$ cat config.mk
export PLATFORM = asap7
export DESIGN_NAME = mdu_seq_flat
export DESIGN_NICKNAME = d
export VERILOG_FILES = /design/src/rtl/mdu_seq_pkg.sv /design/src/rtl/mdu_seq_if.sv /design/src/rtl/mdu_step.sv /design/src/rtl/mdu_seq.sv /design/src/flat_wrapper.sv
export SDC_FILE = /design/constraint.sdc
export NUM_CORES = 1
export LEC_CHECK = 0
export BUFFER_PORTS_ARGS = -buffer_cell BUFx2_ASAP7_75t_R
export CAP_MARGIN = 20
export CORE_MARGIN = 0.75
export CORE_UTILIZATION = 45
export CORNER = TC
export DETAILED_ROUTE_END_ITERATION = 16
export GPL_TIMING_DRIVEN = 1
export PLACE_DENSITY_LB_ADDON = 0.15
export SYNTH_ARGS = -nofsm -noshare
export SYNTH_HDL_FRONTEND = slang
export SYNTH_SLANG_ARGS = --single-unit
$ cat constraint.sdc
# times in ps, capacitances in fF
create_clock -name clk -period 735 [get_ports clk]
set_input_delay 220.5 -clock clk [delete_from_list [all_inputs] [get_ports clk]]
set_output_delay 220.5 -clock clk [all_outputs]
set_load 3 [all_outputs]
$ cat src/rtl/mdu_seq_pkg.sv
// Shared definitions for the iterative multiply/divide unit: MDU operation
// encodings and small decode helpers used by the sequencer.
package mdu_seq_pkg;

    typedef enum logic [2:0] {
        MDU_NOP   = 3'd0,
        MDU_MULT  = 3'd1,
        MDU_MULTU = 3'd2,
        MDU_DIV   = 3'd3,
        MDU_DIVU  = 3'd4,
        MDU_MTHI  = 3'd5,
        MDU_MTLO  = 3'd6
    } mdu_op_e;

    function automatic logic is_muldiv(input mdu_op_e op);
        return (op == MDU_MULT) || (op == MDU_MULTU) || (op == MDU_DIV) || (op == MDU_DIVU);
    endfunction

    function automatic logic is_signed_op(input mdu_op_e op);
        return (op == MDU_MULT) || (op == MDU_DIV);
    endfunction

    function automatic logic is_div_op(input mdu_op_e op);
        return (op == MDU_DIV) || (op == MDU_DIVU);
    endfunction

endpackage

$ cat src/rtl/mdu_seq_if.sv
// EX-stage <-> MDU connection: issue signals in, status and HI/LO out.
interface mdu_seq_if
    import mdu_seq_pkg::*;
#(
    parameter int WIDTH = 32
);
    logic             start;
    mdu_op_e          mdu_op;
    logic [WIDTH-1:0] op_a;
    logic [WIDTH-1:0] op_b;
    logic             flush;
    logic             busy;
    logic             done;
    logic [WIDTH-1:0] hi;
    logic [WIDTH-1:0] lo;

    modport master (
        output start, mdu_op, op_a, op_b, flush,
        input  busy, done, hi, lo
    );

    modport slave (
        input  start, mdu_op, op_a, op_b, flush,
        output busy, done, hi, lo
    );
endinterface

$ cat src/rtl/mdu_step.sv
// One iteration of the MDU datapath: right-shift add for multiply,
// left-shift restoring subtract for divide, over a {acc, lo} register pair.
module mdu_step #(
    parameter int WIDTH = 32
) (
    input  logic             is_div,
    input  logic [WIDTH-1:0] acc,
    input  logic [WIDTH-1:0] lo,
    input  logic [WIDTH-1:0] operand,
    output logic [WIDTH-1:0] acc_next,
    output logic [WIDTH-1:0] lo_next
);
    logic [WIDTH:0]   sum;
    logic [WIDTH:0]   shifted;
    logic             borrow;
    logic [WIDTH-1:0] rem_sub;

    always_comb begin
        // Multiply: carry of the add is kept and shifted back into acc
        sum      = {1'b0, acc} + (lo[0] ? {1'b0, operand} : '0);
        // Divide: partial remainder stays below the divisor, so the
        // truncated subtract is exact whenever there is no borrow
        shifted  = {acc, lo[WIDTH-1]};
        borrow   = shifted < {1'b0, operand};
        rem_sub  = shifted[WIDTH-1:0] - operand;
        acc_next = sum[WIDTH:1];
        lo_next  = {sum[0], lo[WIDTH-1:1]};
        if (is_div) begin
            if (!borrow) begin
                acc_next = rem_sub;
                lo_next  = {lo[WIDTH-2:0], 1'b1};
            end else begin
                acc_next = shifted[WIDTH-1:0];
                lo_next  = {lo[WIDTH-2:0], 1'b0};
            end
        end
    end
endmodule

$ cat src/rtl/mdu_seq.sv
// Iterative MULT/MULTU/DIV/DIVU sequencer owning HI/LO: 32 iterations on
// magnitudes followed by one sign-fixup cycle; MTHI/MTLO write directly.
module mdu_seq
    import mdu_seq_pkg::*;
#(
    parameter int WIDTH = 32,
    parameter int CNT_W = $clog2(WIDTH)
) (
    input logic      clk,
    input logic      rstn,
    mdu_seq_if.slave m
);
    typedef enum logic [1:0] {S_IDLE, S_CALC, S_FIX} state_e;

    state_e           state_reg, state_next;
    logic [CNT_W-1:0] cnt_reg;
    logic             div_reg;
    logic             neg_res_reg;
    logic             neg_rem_reg;
    logic [WIDTH-1:0] b_reg;
    logic [WIDTH-1:0] a_reg;
    logic [WIDTH-1:0] acc_reg;
    logic [WIDTH-1:0] hi_reg;
    logic [WIDTH-1:0] lo_reg;
    logic             done_reg;

    logic             accept;
    logic             sign_a, sign_b;
    logic [WIDTH-1:0] abs_a, abs_b;
    logic [WIDTH-1:0] step_acc, step_lo;
    logic [2*WIDTH-1:0] prod, prod_fix;
    logic [WIDTH-1:0] quo_fix, rem_fix;

    assign accept = (state_reg == S_IDLE) && m.start && !m.flush;
    assign sign_a = is_signed_op(m.mdu_op) && m.op_a[WIDTH-1];
    assign sign_b = is_signed_op(m.mdu_op) && m.op_b[WIDTH-1];
    assign abs_a  = sign_a ? -m.op_a : m.op_a;
    assign abs_b  = sign_b ? -m.op_b : m.op_b;

    mdu_step #(.WIDTH(WIDTH)) u_step (
        .is_div   (div_reg),
        .acc      (acc_reg),
        .lo       (a_reg),
        .operand  (b_reg),
        .acc_next (step_acc),
        .lo_next  (step_lo)
    );

    // Divide by zero leaves quotient all ones and remainder |a|; with the
    // quotient-negate flag cleared, remainder fixup restores op_a exactly.
    assign prod     = {acc_reg, a_reg};
    assign prod_fix = neg_res_reg ? -prod : prod;
    assign quo_fix  = neg_res_reg ? -a_reg : a_reg;
    assign rem_fix  = neg_rem_reg ? -acc_reg : acc_reg;

    always_comb begin
        state_next = state_reg;
        case (state_reg)
            S_IDLE: if (accept && is_muldiv(m.mdu_op)) state_next = S_CALC;
            S_CALC: begin
                if (m.flush)                               state_next = S_IDLE;
                else if (cnt_reg == CNT_W'(WIDTH - 1))     state_next = S_FIX;
            end
            S_FIX:   state_next = S_IDLE;
            default: state_next = S_IDLE;
        endcase
    end

    always_ff @(posedge clk or negedge rstn) begin
        if (!rstn) begin
            state_reg   <= S_IDLE;
            cnt_reg     <= '0;
            div_reg     <= 1'b0;
            neg_res_reg <= 1'b0;
            neg_rem_reg <= 1'b0;
            b_reg       <= '0;
            a_reg       <= '0;
            acc_reg     <= '0;
            hi_reg      <= '0;
            lo_reg      <= '0;
            done_reg    <= 1'b0;
        end else begin
            state_reg <= state_next;
            done_reg  <= 1'b0;
            case (state_reg)
                S_IDLE: begin
                    if (accept) begin
                        if (is_muldiv(m.mdu_op)) begin
                            a_reg       <= abs_a;
                            b_reg       <= abs_b;
                            acc_reg     <= '0;
                            cnt_reg     <= '0;
                            div_reg     <= is_div_op(m.mdu_op);
                            neg_res_reg <= (sign_a ^ sign_b) &&
                                           !(is_div_op(m.mdu_op) && (m.op_b == '0));
                            neg_rem_reg <= is_div_op(m.mdu_op) && sign_a;
                        end else if (m.mdu_op == MDU_MTHI) begin
                            hi_reg <= m.op_a;
                        end else if (m.mdu_op == MDU_MTLO) begin
                            lo_reg <= m.op_a;
                        end
                    end
                end
                S_CALC: begin
                    if (!m.flush) begin
                        acc_reg <= step_acc;
                        a_reg   <= step_lo;
                        cnt_reg <= cnt_reg + 1'b1;
                    end
                end
                S_FIX: begin
                    if (!m.flush) begin
                        done_reg <= 1'b1;
                        if (div_reg) begin
                            hi_reg <= rem_fix;
                            lo_reg <= quo_fix;
                        end else begin
                            hi_reg <= prod_fix[2*WIDTH-1:WIDTH];
                            lo_reg <= prod_fix[WIDTH-1:0];
                        end
                    end
                end
                default: ;
            endcase
        end
    end

    assign m.busy = (state_reg != S_IDLE);
    assign m.done = done_reg;
    assign m.hi   = hi_reg;
    assign m.lo   = lo_reg;
endmodule

$ cat src/flat_wrapper.sv
// flat-port wrapper written by rule: the top's interface ports become plain ports
module mdu_seq_flat import mdu_seq_pkg::*;
#(
    parameter int WIDTH = 32,
    parameter int CNT_W = $clog2(WIDTH)
)
  (clk, rstn, m_start, m_mdu_op, m_op_a, m_op_b, m_flush, m_busy, m_done, m_hi, m_lo);
  mdu_seq_if #(.WIDTH(WIDTH)) m_i ();
  input logic clk;
  input logic rstn;
  input wire logic [$bits(m_i.start)-1:0] m_start;
  input wire logic [$bits(m_i.mdu_op)-1:0] m_mdu_op;
  input wire logic [$bits(m_i.op_a)-1:0] m_op_a;
  input wire logic [$bits(m_i.op_b)-1:0] m_op_b;
  input wire logic [$bits(m_i.flush)-1:0] m_flush;
  output wire logic [$bits(m_i.busy)-1:0] m_busy;
  output wire logic [$bits(m_i.done)-1:0] m_done;
  output wire logic [$bits(m_i.hi)-1:0] m_hi;
  output wire logic [$bits(m_i.lo)-1:0] m_lo;
  assign m_i.start = m_start;
  assign m_i.mdu_op = m_mdu_op;
  assign m_i.op_a = m_op_a;
  assign m_i.op_b = m_op_b;
  assign m_i.flush = m_flush;
  assign m_busy = m_i.busy;
  assign m_done = m_i.done;
  assign m_hi = m_i.hi;
  assign m_lo = m_i.lo;
  mdu_seq #(.WIDTH(WIDTH), .CNT_W(CNT_W)) u_core (.clk(clk), .rstn(rstn), .m(m_i));
endmodule
==> qor.yml, run 1 <==
global_route:
  grt_max_degree: 77
  track_usage_pct: 12.7
  grt_pass1_wl_microns: 10700
  grt_pass1_vias: 18700
  overflow: 0
power:
  cellLeakagePower_nw: 225
  ir_drop_mv: 2.89
  p_per_area_nw_per_um2: 9010
timing:
  final.period_utilization_pct: 87.3
  hold_viol: 0
  relSlewSlack_pct: 22.2
  fmax_mhz: 1560
  tightestPinTransition_ps: 249
  clock_skew_ps: 12.4
  maxSlewViolCount: 0
  finalSetupViolCount: 0
  rsz0062_at_grt: "false"
  fin_tns_setup_ps: 0
  post-route-min-period_ps: 641
  setup_slack_ps: 93.7
critical_path:
  crit_fanout: 8
  worst_setup_path_end_kind: "flop"
  r2r-start: "u_core.acc_reg[3]"
  crit_type: "input port to flop"
  ff2ff_path_depth: 11
  cp.required_ps: 805
  cp_slowest_stage_delay_ps: 72
  start_kind: "input port"
  path_cells: "BUFx2 -> OR5x1 -> OR4x1 -> OR5x1 -> OR4x1 -> OR4x1 -> OR3x1 -> OR3x1 -> OR3x1 -> AO21x1 -> OA21x2"
  cp-startpoint: "m_op_b[0]"
  worstPathArrival_ps: 712
  crit_path_top_delay_cell: "OR5x1"
worst_hold_path:
  worstHoldStart: "u_core.m.lo[5]"
  worstHoldPathCells: 1
  min_path_type: "flop to flop"
clock_network:
  clk_latency_ps: 89
  cts_setup_buffers: 0
  cts_sinks: 171
  cts_buffers: 17
  root_buffer: "BUFx8"
  clockBufferDepth: 2
  h-tree-depth: 4
  hold_buffers: 0
  post_cts_resized: 0
  cts_tree: "done"
  cts.clk_slew.worst_paths_ps: 15
synth:
  async_flop_share_pct: 100
  synth_seq_area_share_pct: 24.2
  ys_types: 41
  yosys_warnings: 1
  ys.flop_type: "DFFASRHQNx1"
  syn_inst: 2187
  syn_area_per_cell_sq_um: 0.122
  netlist_area_sq_um: 267
  ys_ff_latch: 171
placement:
  place_ws_ps: 13.9
  place.port_buffers: 136
  gp_congestion: 0.598
  dp_hpwl_microns: 5490
drt:
  drtIter0Drc: 552
  drtPass1Iterations: 5
  wl_per_cell_microns: 2.79
  final_antenna_net_count: 0
  vias: 21500
  drc_errors: 0
  drt_wl_total_microns: 7180
  vias_per_cell: 8.39
floorplan:
  die_area_sq_um: 670
  ios: 137
  initial_core_util_pct: 45.2
  core_area_sq_um: 592
  fp.dieW_microns: 25.9
  die_h_microns: 25.9
  placement_rows: 90
finish:
  drive_above_1_share_pct: 40.1
  fill_cells: 3138
  antennaDiodeCount: 0
  syn_to_final_growth_pct: 8.20
  nNetsFinal: 2450
run_status:
  status: "finished, final reports clean"
run:
  cap_violations: 0
==> power breakdown <==
group | internal, mW | switching, mW
Clock | 0.167 | 0.140
Sequential | 0.391 | 0.203
Combinational | 0.900 | 0.805
Total | 1.46 | 1.15
==> critical path, delay by kind of cell <==
family	cells	cell delay [ps]
buffers and inverters	1	24
AO/OA/AOI/OAI	2	38
AND/OR/NAND/NOR	8	424
==> cell usage in the layout, fill, tap and decap left out, types with 9 or more instances in the layout <==
cell type	instances
OR2x2	48
OAI22x1	9
AO221x1	27
AO22x1	13
OAI21x1	39
TIEHIx1	171
BUFx3	27
OR4x1	22
BUFx16f	16
AND5x1	12
NAND2x1	138
BUFx2	135
OR3x1	80
MAJx2	32
AND2x2	175
AOI21x1	71
INVx1	177
NOR2x1	65
OA211x2	107
XOR2x2	35
XNOR2x2	208
OA21x2	134
AO32x1	33
DFFASRHQNx1	171
AND3x1	76
AO21x1	255
AND4x1	43
==> cell families (layout without fill, tap and decap cells) <==
logic type               count (synthesis)  in the layout  share of synthesized area [%]
flip-flops                             171            171                           24.2
adder cells (fa/ha/maj)                 34             34                           1.72
buffers and inverters                  343            375                           7.42
AO/OA/AOI/OAI                          719            719                           29.1
XOR/XNOR                               244            244                           14.6
AND/OR/NAND/NOR                        675            675                           22.9
other                                    1            171                         0.0164
==> layer usage <==
metal	up-vias	track usage [%]	routed length, microns
M1	7836	-	-
M2	12300	30.7	2850
M3	1355	26.3	3570
M4	99	2.86	656
M5	2	2.04	102
M6	0	0	0
M7	-	0	0
==> path summary, 6_finish.rpt <==
| check | to | slack, ps |
|---|---|---|
| setup / recovery | u_core.neg_res_reg | 94 |
| hold reg to reg | u_core.m.lo[5] | 57 |
| max in group asynchronous | u_core.acc_reg[27] | 436 |
| setup reg to reg | u_core.acc_reg[5] | 157 |
| min in group asynchronous | u_core.m.lo[12] | 151 |
| hold / removal | u_core.m.lo[5] | 57 |
==> layout make-up <==
| type | instances | area, sq um | area share [%] |
|---|---|---|---|
| Clock buffer | 17 | 5.31 | 1.83 |
| Clock inverter | 14 | 3.15 | 1.09 |
| Inverter | 178 | 7.80 | 2.70 |
| Multi-Input combinational cell | 1672 | 183 | 63.1 |
| Sequential cell | 171 | 64.8 | 22.4 |
| Tap cell | 180 | 5.25 | 1.81 |
| Tie cell | 171 | 7.48 | 2.59 |
| Timing Repair Buffer | 166 | 12.8 | 4.43 |
==> metrics by stage <==
step	instance area, sq um	hold slack [ps]	utilization (%)	total power, mW	std cells
floorplan	275	56.0	-	2.06	2357
global placement	281	57.9	47.5	2.28	2538
detailed placement	281	58.3	47.5	2.29	2538
CTS	289	57.9	48.9	2.60	2569
global route	289	59.1	48.9	2.69	2569
finish	289	57.1	48.9	2.61	2569
==> synthesized netlist by cell type (all sizes together), types with 22 or more instances <==
cell | count | area share, %
AND2 | 175 | 5.7
AND3 | 76 | 2.5
AND4 | 43 | 1.6
AO21 | 255 | 8.3
AO221 | 27 | 1.5
AO32 | 33 | 1.4
AOI21 | 71 | 3.1
BUF | 165 | 4.5
DFFASRHQN | 171 | 24
INV | 178 | 2.9
MAJ | 32 | 1.6
NAND2 | 138 | 4.5
NOR2 | 65 | 2.1
OA21 | 134 | 5.1
OA211 | 107 | 4.7
OAI21 | 39 | 1.7
OR2 | 48 | 1.6
OR3 | 80 | 2.6
OR4 | 22 | 0.84
XNOR2 | 209 | 13
XOR2 | 35 | 2.1
Note: power is estimated with default switching activity, not from simulation.
==> run 2, diff against run 1 <==
Settings changed: GPL_TIMING_DRIVEN 1 to 0.
==> run 2 against run 1 <==
Against the previous run:
- critical path depth up 6
- clock-buffer cell count up 5
- final cell count up 5.4%
- via count up 5.0%
- worst setup slack worse by 80 ps
- hold slack better by 0.26 ps
- register-to-register slack worse by 140 ps
- largest cell class unchanged
- sequential power down 17%
- die area unchanged
- non-clock buffer count up 137
==> qor.yml, run 2 (synthesized netlist as in run 1, its figures left out) <==
run_status:
  status: "finished, final reports clean"
critical_path:
  cp.required_ps: 808  # +3 ps
  r2r-end: "u_core.acc_reg[25]"
  cp-startpoint: "u_core.a_reg[0]"
  worst_setup_path_end_kind: "flop"
  ff2ff_setup_slack_ps: 14  # -144 ps
  start_kind: "flop"
  crit_fanout: 10  # +2
  cp-endpoint: "u_core.acc_reg[25]"
  ff2ff_path_depth: 17  # +6
  crit_type: "flop to flop"
  r2r-start: "u_core.a_reg[0]"
  worstPathArrival_ps: 794  # +83 ps
clock_network:
  cts.clk_slew.worst_paths_ps: 16  # about the same
  hold_buffers: 0  # unchanged
  clk_latency_ps: 89  # about the same
  cts_tree: "done"
  clockBufferDepth: 2  # unchanged
  root_buffer: "BUFx8"
  cts_buffers: 17  # unchanged
  post_cts_resized: 0  # unchanged
  cts_sinks: 171  # unchanged
  h-tree-depth: 4  # unchanged
  cts_setup_buffers: 0  # unchanged
timing:
  final.period_utilization_pct: 98.2  # +11 points
  post-route-min-period_ps: 721  # +80.1 ps
  clock_skew_ps: 12.3  # -0.170 ps
  maxSlewViolCount: 0  # unchanged
  fin_tns_setup_ps: 0  # unchanged
  relSlewSlack_pct: 52.1  # +30 points
  hold_viol: 0  # unchanged
  fmax_mhz: 1390  # -11%
  rsz0062_at_grt: "false"
  tightestPinTransition_ps: 153  # -95.6 ps
  finalSetupViolCount: 0  # unchanged
power:
  total_power_mw: 2.70  # +3.7%
  ir_drop_mv: 2.87  # -0.52%
  cellLeakagePower_nw: 238  # +5.8%
  p_per_area_nw_per_um2: 9050  # +0.39%
placement:
  gp_congestion: 0.615  # +2.9%
  place.port_buffers: 136  # unchanged
  dp_hpwl_microns: 6630  # +21%
global_route:
  grt_max_degree: 67  # -13%
  gr-usage-m4_pct: 3.26  # +0.40 points
  overflow: 0  # unchanged
  gr-max-usage-layer: "M2"
  grt_pass1_wl_microns: 11700  # +9.8%
  m2_usage_pct: 32.5  # +1.8 points
  track_usage_pct: 14.5  # +1.7 points
  grt_pass1_vias: 19600  # +4.7%
  gr-usage-m3_pct: 30.9  # +4.7 points
finish:
  syn_to_final_growth_pct: 11.8
  final_cell_mix: "BUFx2 (300), AO21x1 (255), XNOR2x2 (208)"
  antennaDiodeCount: 0  # unchanged
  layout_commonest_cell: "BUFx2"
  nNetsFinal: 2587  # +5.6%
  drive_above_1_share_pct: 43.4  # +3.2 points
drt:
  drtPass1Iterations: 6  # +1
  drc_errors: 0  # unchanged
  wl_per_cell_microns: 3.02  # +8.0%
  final_antenna_net_count: 0  # unchanged
  drt_wl_total_microns: 8170  # +14%
  vias: 22600  # +5.0%
  drtIter0Drc: 480  # -13%
  vias_per_cell: 8.36  # -0.37%
floorplan:
  die_area_sq_um: 670  # unchanged
  fp.dieW_microns: 25.9  # unchanged
  core_area_sq_um: 592  # unchanged
  initial_core_util_pct: 45.2  # unchanged
  placement_rows: 90  # unchanged
  die_h_microns: 25.9  # unchanged
  ios: 137  # unchanged
run:
  cap_violations: 0  # unchanged
worst_hold_path:
  min_path_type: "flop to flop"
==> run 2: worst max-delay path: stages (launching register included) <==
cell,delay [ps]
DFFASRHQNx1,55
BUFx2,35
BUFx2,47
BUFx2,48
BUFx2,51
BUFx2,52
OR3x1,46
FAx1,36
INVx1,27
AO21x1,26
AO221x1,41
AO21x1,34
AO221x1,34
NAND2x1,32
AOI21x1,23
OA21x2,29
XNOR2x2,26
AO222x2,42
==> run 2: worst min-delay path by stage <==
stage	from	cells after the start	slack, ps	to
6_report	u_core.m.lo[13]	1	57	u_core.m.lo[13]
5_1_grt	u_core.m.lo[4]	1	59	u_core.m.lo[4]
4_1_cts	u_core.m.lo[4]	1	58	u_core.m.lo[4]
3_5_place_dp	u_core.m.lo[4]	1	58	u_core.m.lo[4]
3_3_place_gp	u_core.m.lo[18]	1	58	u_core.m.lo[18]
2_1_floorplan	u_core.m.hi[10]	1	56	u_core.m.hi[10]
==> run 2: where the power goes <==
part / total, mW / switching (mW) / internal [mW]
logic: 1.89 / 0.952 / 0.934
registers: 0.495 / 0.104 / 0.391
clock network: 0.323 / 0.136 / 0.187
==> run 2: per-stage QoR <==
stage / hold WS [ps] / std cells / setup slack, ps / area [sq um] / utilization [%]
detailed placement: 58.4 / 2675 / 0.501 / 291 / 49.2
finish: 57.4 / 2707 / 13.6 / 299 / 50.5
CTS: 58.0 / 2707 / 30.7 / 299 / 50.5
floorplan: 56.0 / 2357 / 72.3 / 275 / -
global placement: 57.8 / 2673 / 4.53 / 290 / 49.0
global route: 58.8 / 2707 / 0.619 / 299 / 50.5
==> run 2: per-layer routing <==
| layer | vias up | wire (microns) |
|---|---|---|
| M1 | 8110 | - |
| M2 | 12700 | 2920 |
| M3 | 1646 | 4170 |
| M4 | 179 | 858 |
| M5 | 0 | 223 |
| M6 | 0 | 0 |
| M7 | - | 0 |
==> run 2: area by class of cell <==
type	count	area, sq um
multi-input cells	1672	183
clock buffers	22	6.17
plain buffers	165	12.0
repair buffers	138	10.8
clock inverters	10	1.81
flip-flops and latches	171	64.8
tie cells	171	7.48
inverters	178	7.79
fillers	3262	293
well taps	180	5.25
==> run 3, diff against run 2 <==
Settings changed: CORE_UTILIZATION 45 to 55.
==> run 3 against run 2 <==
Against the previous run:
- fmax shrank 0.14%
- die area down 17%
- hold slack got worse by 0.20 ps
- sequential power hardly changed
- non-clock buffer count stayed put
- combinational power hardly changed
- utilization up 11 points
- via count increased by 0.65%
- flip-flop and latch count is the same
- clock skew increased by 5.5 ps
- highest routed layer is now M7
==> qor.yml, run 3 (synthesized netlist as in run 1, its figures left out) <==
critical_path:
  path_common_cell: "BUFx2"
  start_kind: "flop"
  crit_fanout: 10  # unchanged
  cp_slowest_stage_delay_ps: 55  # about the same
  cp_top_family: "buffers and inverters"
  path_cells: "BUFx2 -> BUFx2 -> BUFx2 -> BUFx2 -> BUFx2 -> OR3x1 -> FAx1 -> INVx1 -> AO21x1 -> AO221x1 -> AO21x1 -> AO221x1 -> NAND2x1 -> AOI21x1 -> OA21x2 -> XNOR2x2 -> AO222x2"
  r2r-start: "u_core.a_reg[0]"
  crit_path_top_delay_cell: "DFFASRHQNx1"
  ff2ff_setup_slack_ps: 13  # about the same
  cp.required_ps: 808  # about the same
  critPathBufInv: 6  # unchanged
  worstPathArrival_ps: 795  # about the same
  worst_setup_path_end_kind: "flop"
  crit_type: "flop to flop"
  r2r-end: "u_core.acc_reg[25]"
  ff2ff_path_depth: 17  # unchanged
floorplan:
  placement_rows: 81  # -10%
  die_h_microns: 23.5  # -9.0%
  ios: 137  # unchanged
  fp.dieW_microns: 23.5  # -9.0%
  core_area_sq_um: 482  # -19%
  initial_core_util_pct: 55.5  # +10 points
  die_area_sq_um: 555  # -17%
clock_network:
  clk_latency_ps: 94  # +5 ps
  clockBufferDepth: 2  # unchanged
  cts_tree: "done"
  h-tree-depth: 4  # unchanged
  cts_setup_buffers: 0  # unchanged
  cts_sinks: 171  # unchanged
  cts.clk_slew.worst_paths_ps: 16  # about the same
  hold_buffers: 0  # unchanged
  post_cts_resized: 0  # unchanged
  cts_buffers: 17  # unchanged
  root_buffer: "BUFx8"
placement:
  place_ws_ps: 3.87  # +3.37 ps
  gp_congestion: 0.634  # +3.1%
  place.port_buffers: 136  # unchanged
  dp_hpwl_microns: 6270  # -5.4%
worst_hold_path:
  worstHoldPathCells: 1  # unchanged
  min_to: "u_core.m.hi[13]"
  worstHoldStart: "u_core.m.hi[13]"
  min_path_type: "flop to flop"
drt:
  drt_wl_total_microns: 7790  # -4.5%
  drtIter0Drc: 592  # +23%
  vias: 22800  # +0.65%
  final_antenna_net_count: 0  # unchanged
  wl_per_cell_microns: 2.90  # -3.9%
  drtPass1Iterations: 6  # unchanged
  vias_per_cell: 8.47  # +1.3%
  drc_errors: 0  # unchanged
run_status:
  status: "finished, final reports clean"
timing:
  hold_viol: 0  # unchanged
  holdWs_ps: 57.2  # -0.199 ps
  tightestPinTransition_ps: 165  # +11.5 ps
  fin_tns_setup_ps: 0  # unchanged
  final.period_utilization_pct: 98.3  # +0.14 points
  finalSetupViolCount: 0  # unchanged
  rsz0062_at_grt: "false"
  clock_skew_ps: 17.8  # +5.53 ps
  relSlewSlack_pct: 48.5  # -3.6 points
  post-route-min-period_ps: 722  # +1.04 ps
  maxSlewViolCount: 0  # unchanged
  setup_slack_ps: 12.5  # -1.04 ps
  fmax_mhz: 1380  # -0.14%
power:
  cellLeakagePower_nw: 238  # -0.22%
  p_per_area_nw_per_um2: 9020  # -0.27%
  total_power_mw: 2.69  # -0.56%
  ir_drop_mv: 5.40  # +88%
global_route:
  grt_max_degree: 68  # +1.5%
  grt_pass1_wl_microns: 11400  # -3.1%
  overflow: 0  # unchanged
  grt_pass1_vias: 20000  # +1.8%
  track_usage_pct: 16.7  # +2.2 points
run:
  cap_violations: 0  # unchanged
finish:
  antennaDiodeCount: 0  # unchanged
  syn_to_final_growth_pct: 11.5
  drive_above_1_share_pct: 43.4  # unchanged
  layout_commonest_cell: "BUFx2"
  fill_cells: 2709  # -17%
  nNetsFinal: 2587  # unchanged
  final_cell_mix: "BUFx2 (299), AO21x1 (255), XNOR2x2 (208)"
-- run 3: changes by cell type in the layout (fill, tap and decap cells not counted), sizes merged --
cell  before  now
BUF      325  322
INV      185  188
-- run 3: where the power goes --
part | internal (mW) | switching [mW] | total [mW]
Clock | 0.176 | 0.136 | 0.312
Sequential | 0.391 | 0.103 | 0.494
Combinational | 0.934 | 0.948 | 1.88
Total | 1.50 | 1.19 | 2.69
-- run 3: cell type report --
class,instances,area (sq um),area share (%)
Multi-Input combinational cell,1672,183,61.3
Sequential cell,171,64.8,21.8
Buffer,165,12.0,4.04
Timing Repair Buffer,138,10.8,3.64
Inverter,178,7.79,2.61
Tie cell,171,7.48,2.51
Clock buffer,19,5.72,1.92
Tap cell,162,4.72,1.59
Clock inverter,13,1.92,0.646
-- run 3: how the worst max path moves through the flow --
stage,start,to,slack (ps),cells after the start
floorplan,m_op_b[4],u_core.neg_res_reg,72,11
global placement,m_op_b[0],u_core.neg_res_reg,8,12
detailed placement,m_op_b[0],u_core.neg_res_reg,4,12
CTS,u_core.a_reg[0],u_core.acc_reg[25],32,17
global route,u_core.a_reg[0],u_core.acc_reg[25],6,17
finish,u_core.a_reg[0],u_core.acc_reg[25],13,17
-- run 3: metal layers --
| metal | routed length, microns | global-route usage, % |
|---|---|---|
| M7 | 1 | 0 |
| M6 | 1 | 0 |
| M5 | 288 | 4.77 |
| M4 | 984 | 3.94 |
| M3 | 3990 | 35.9 |
| M2 | 2520 | 36.6 |
-- run 3: worst register-to-register path, delay by kind of cell (launching register included) --
family | cells | stage delay [ps]
DFF | 1 | 55
xor gates and xnor gates | 1 | 26
AOI/OAI and AO/OA | 7 | 233
and+or+nand+nor | 2 | 79
adders and majority gates | 1 | 37
buffers and inverters | 6 | 276
-- run 3: metrics by stage --
step | utilization (%) | area (sq um) | std cells
2_1_floorplan | - | 275 | 2357
3_3_place_gp | 60.1 | 289 | 2655
3_5_place_dp | 60.3 | 290 | 2657
4_1_cts | 61.8 | 298 | 2689
5_1_grt | 61.8 | 298 | 2689
6_report | 61.8 | 298 | 2689
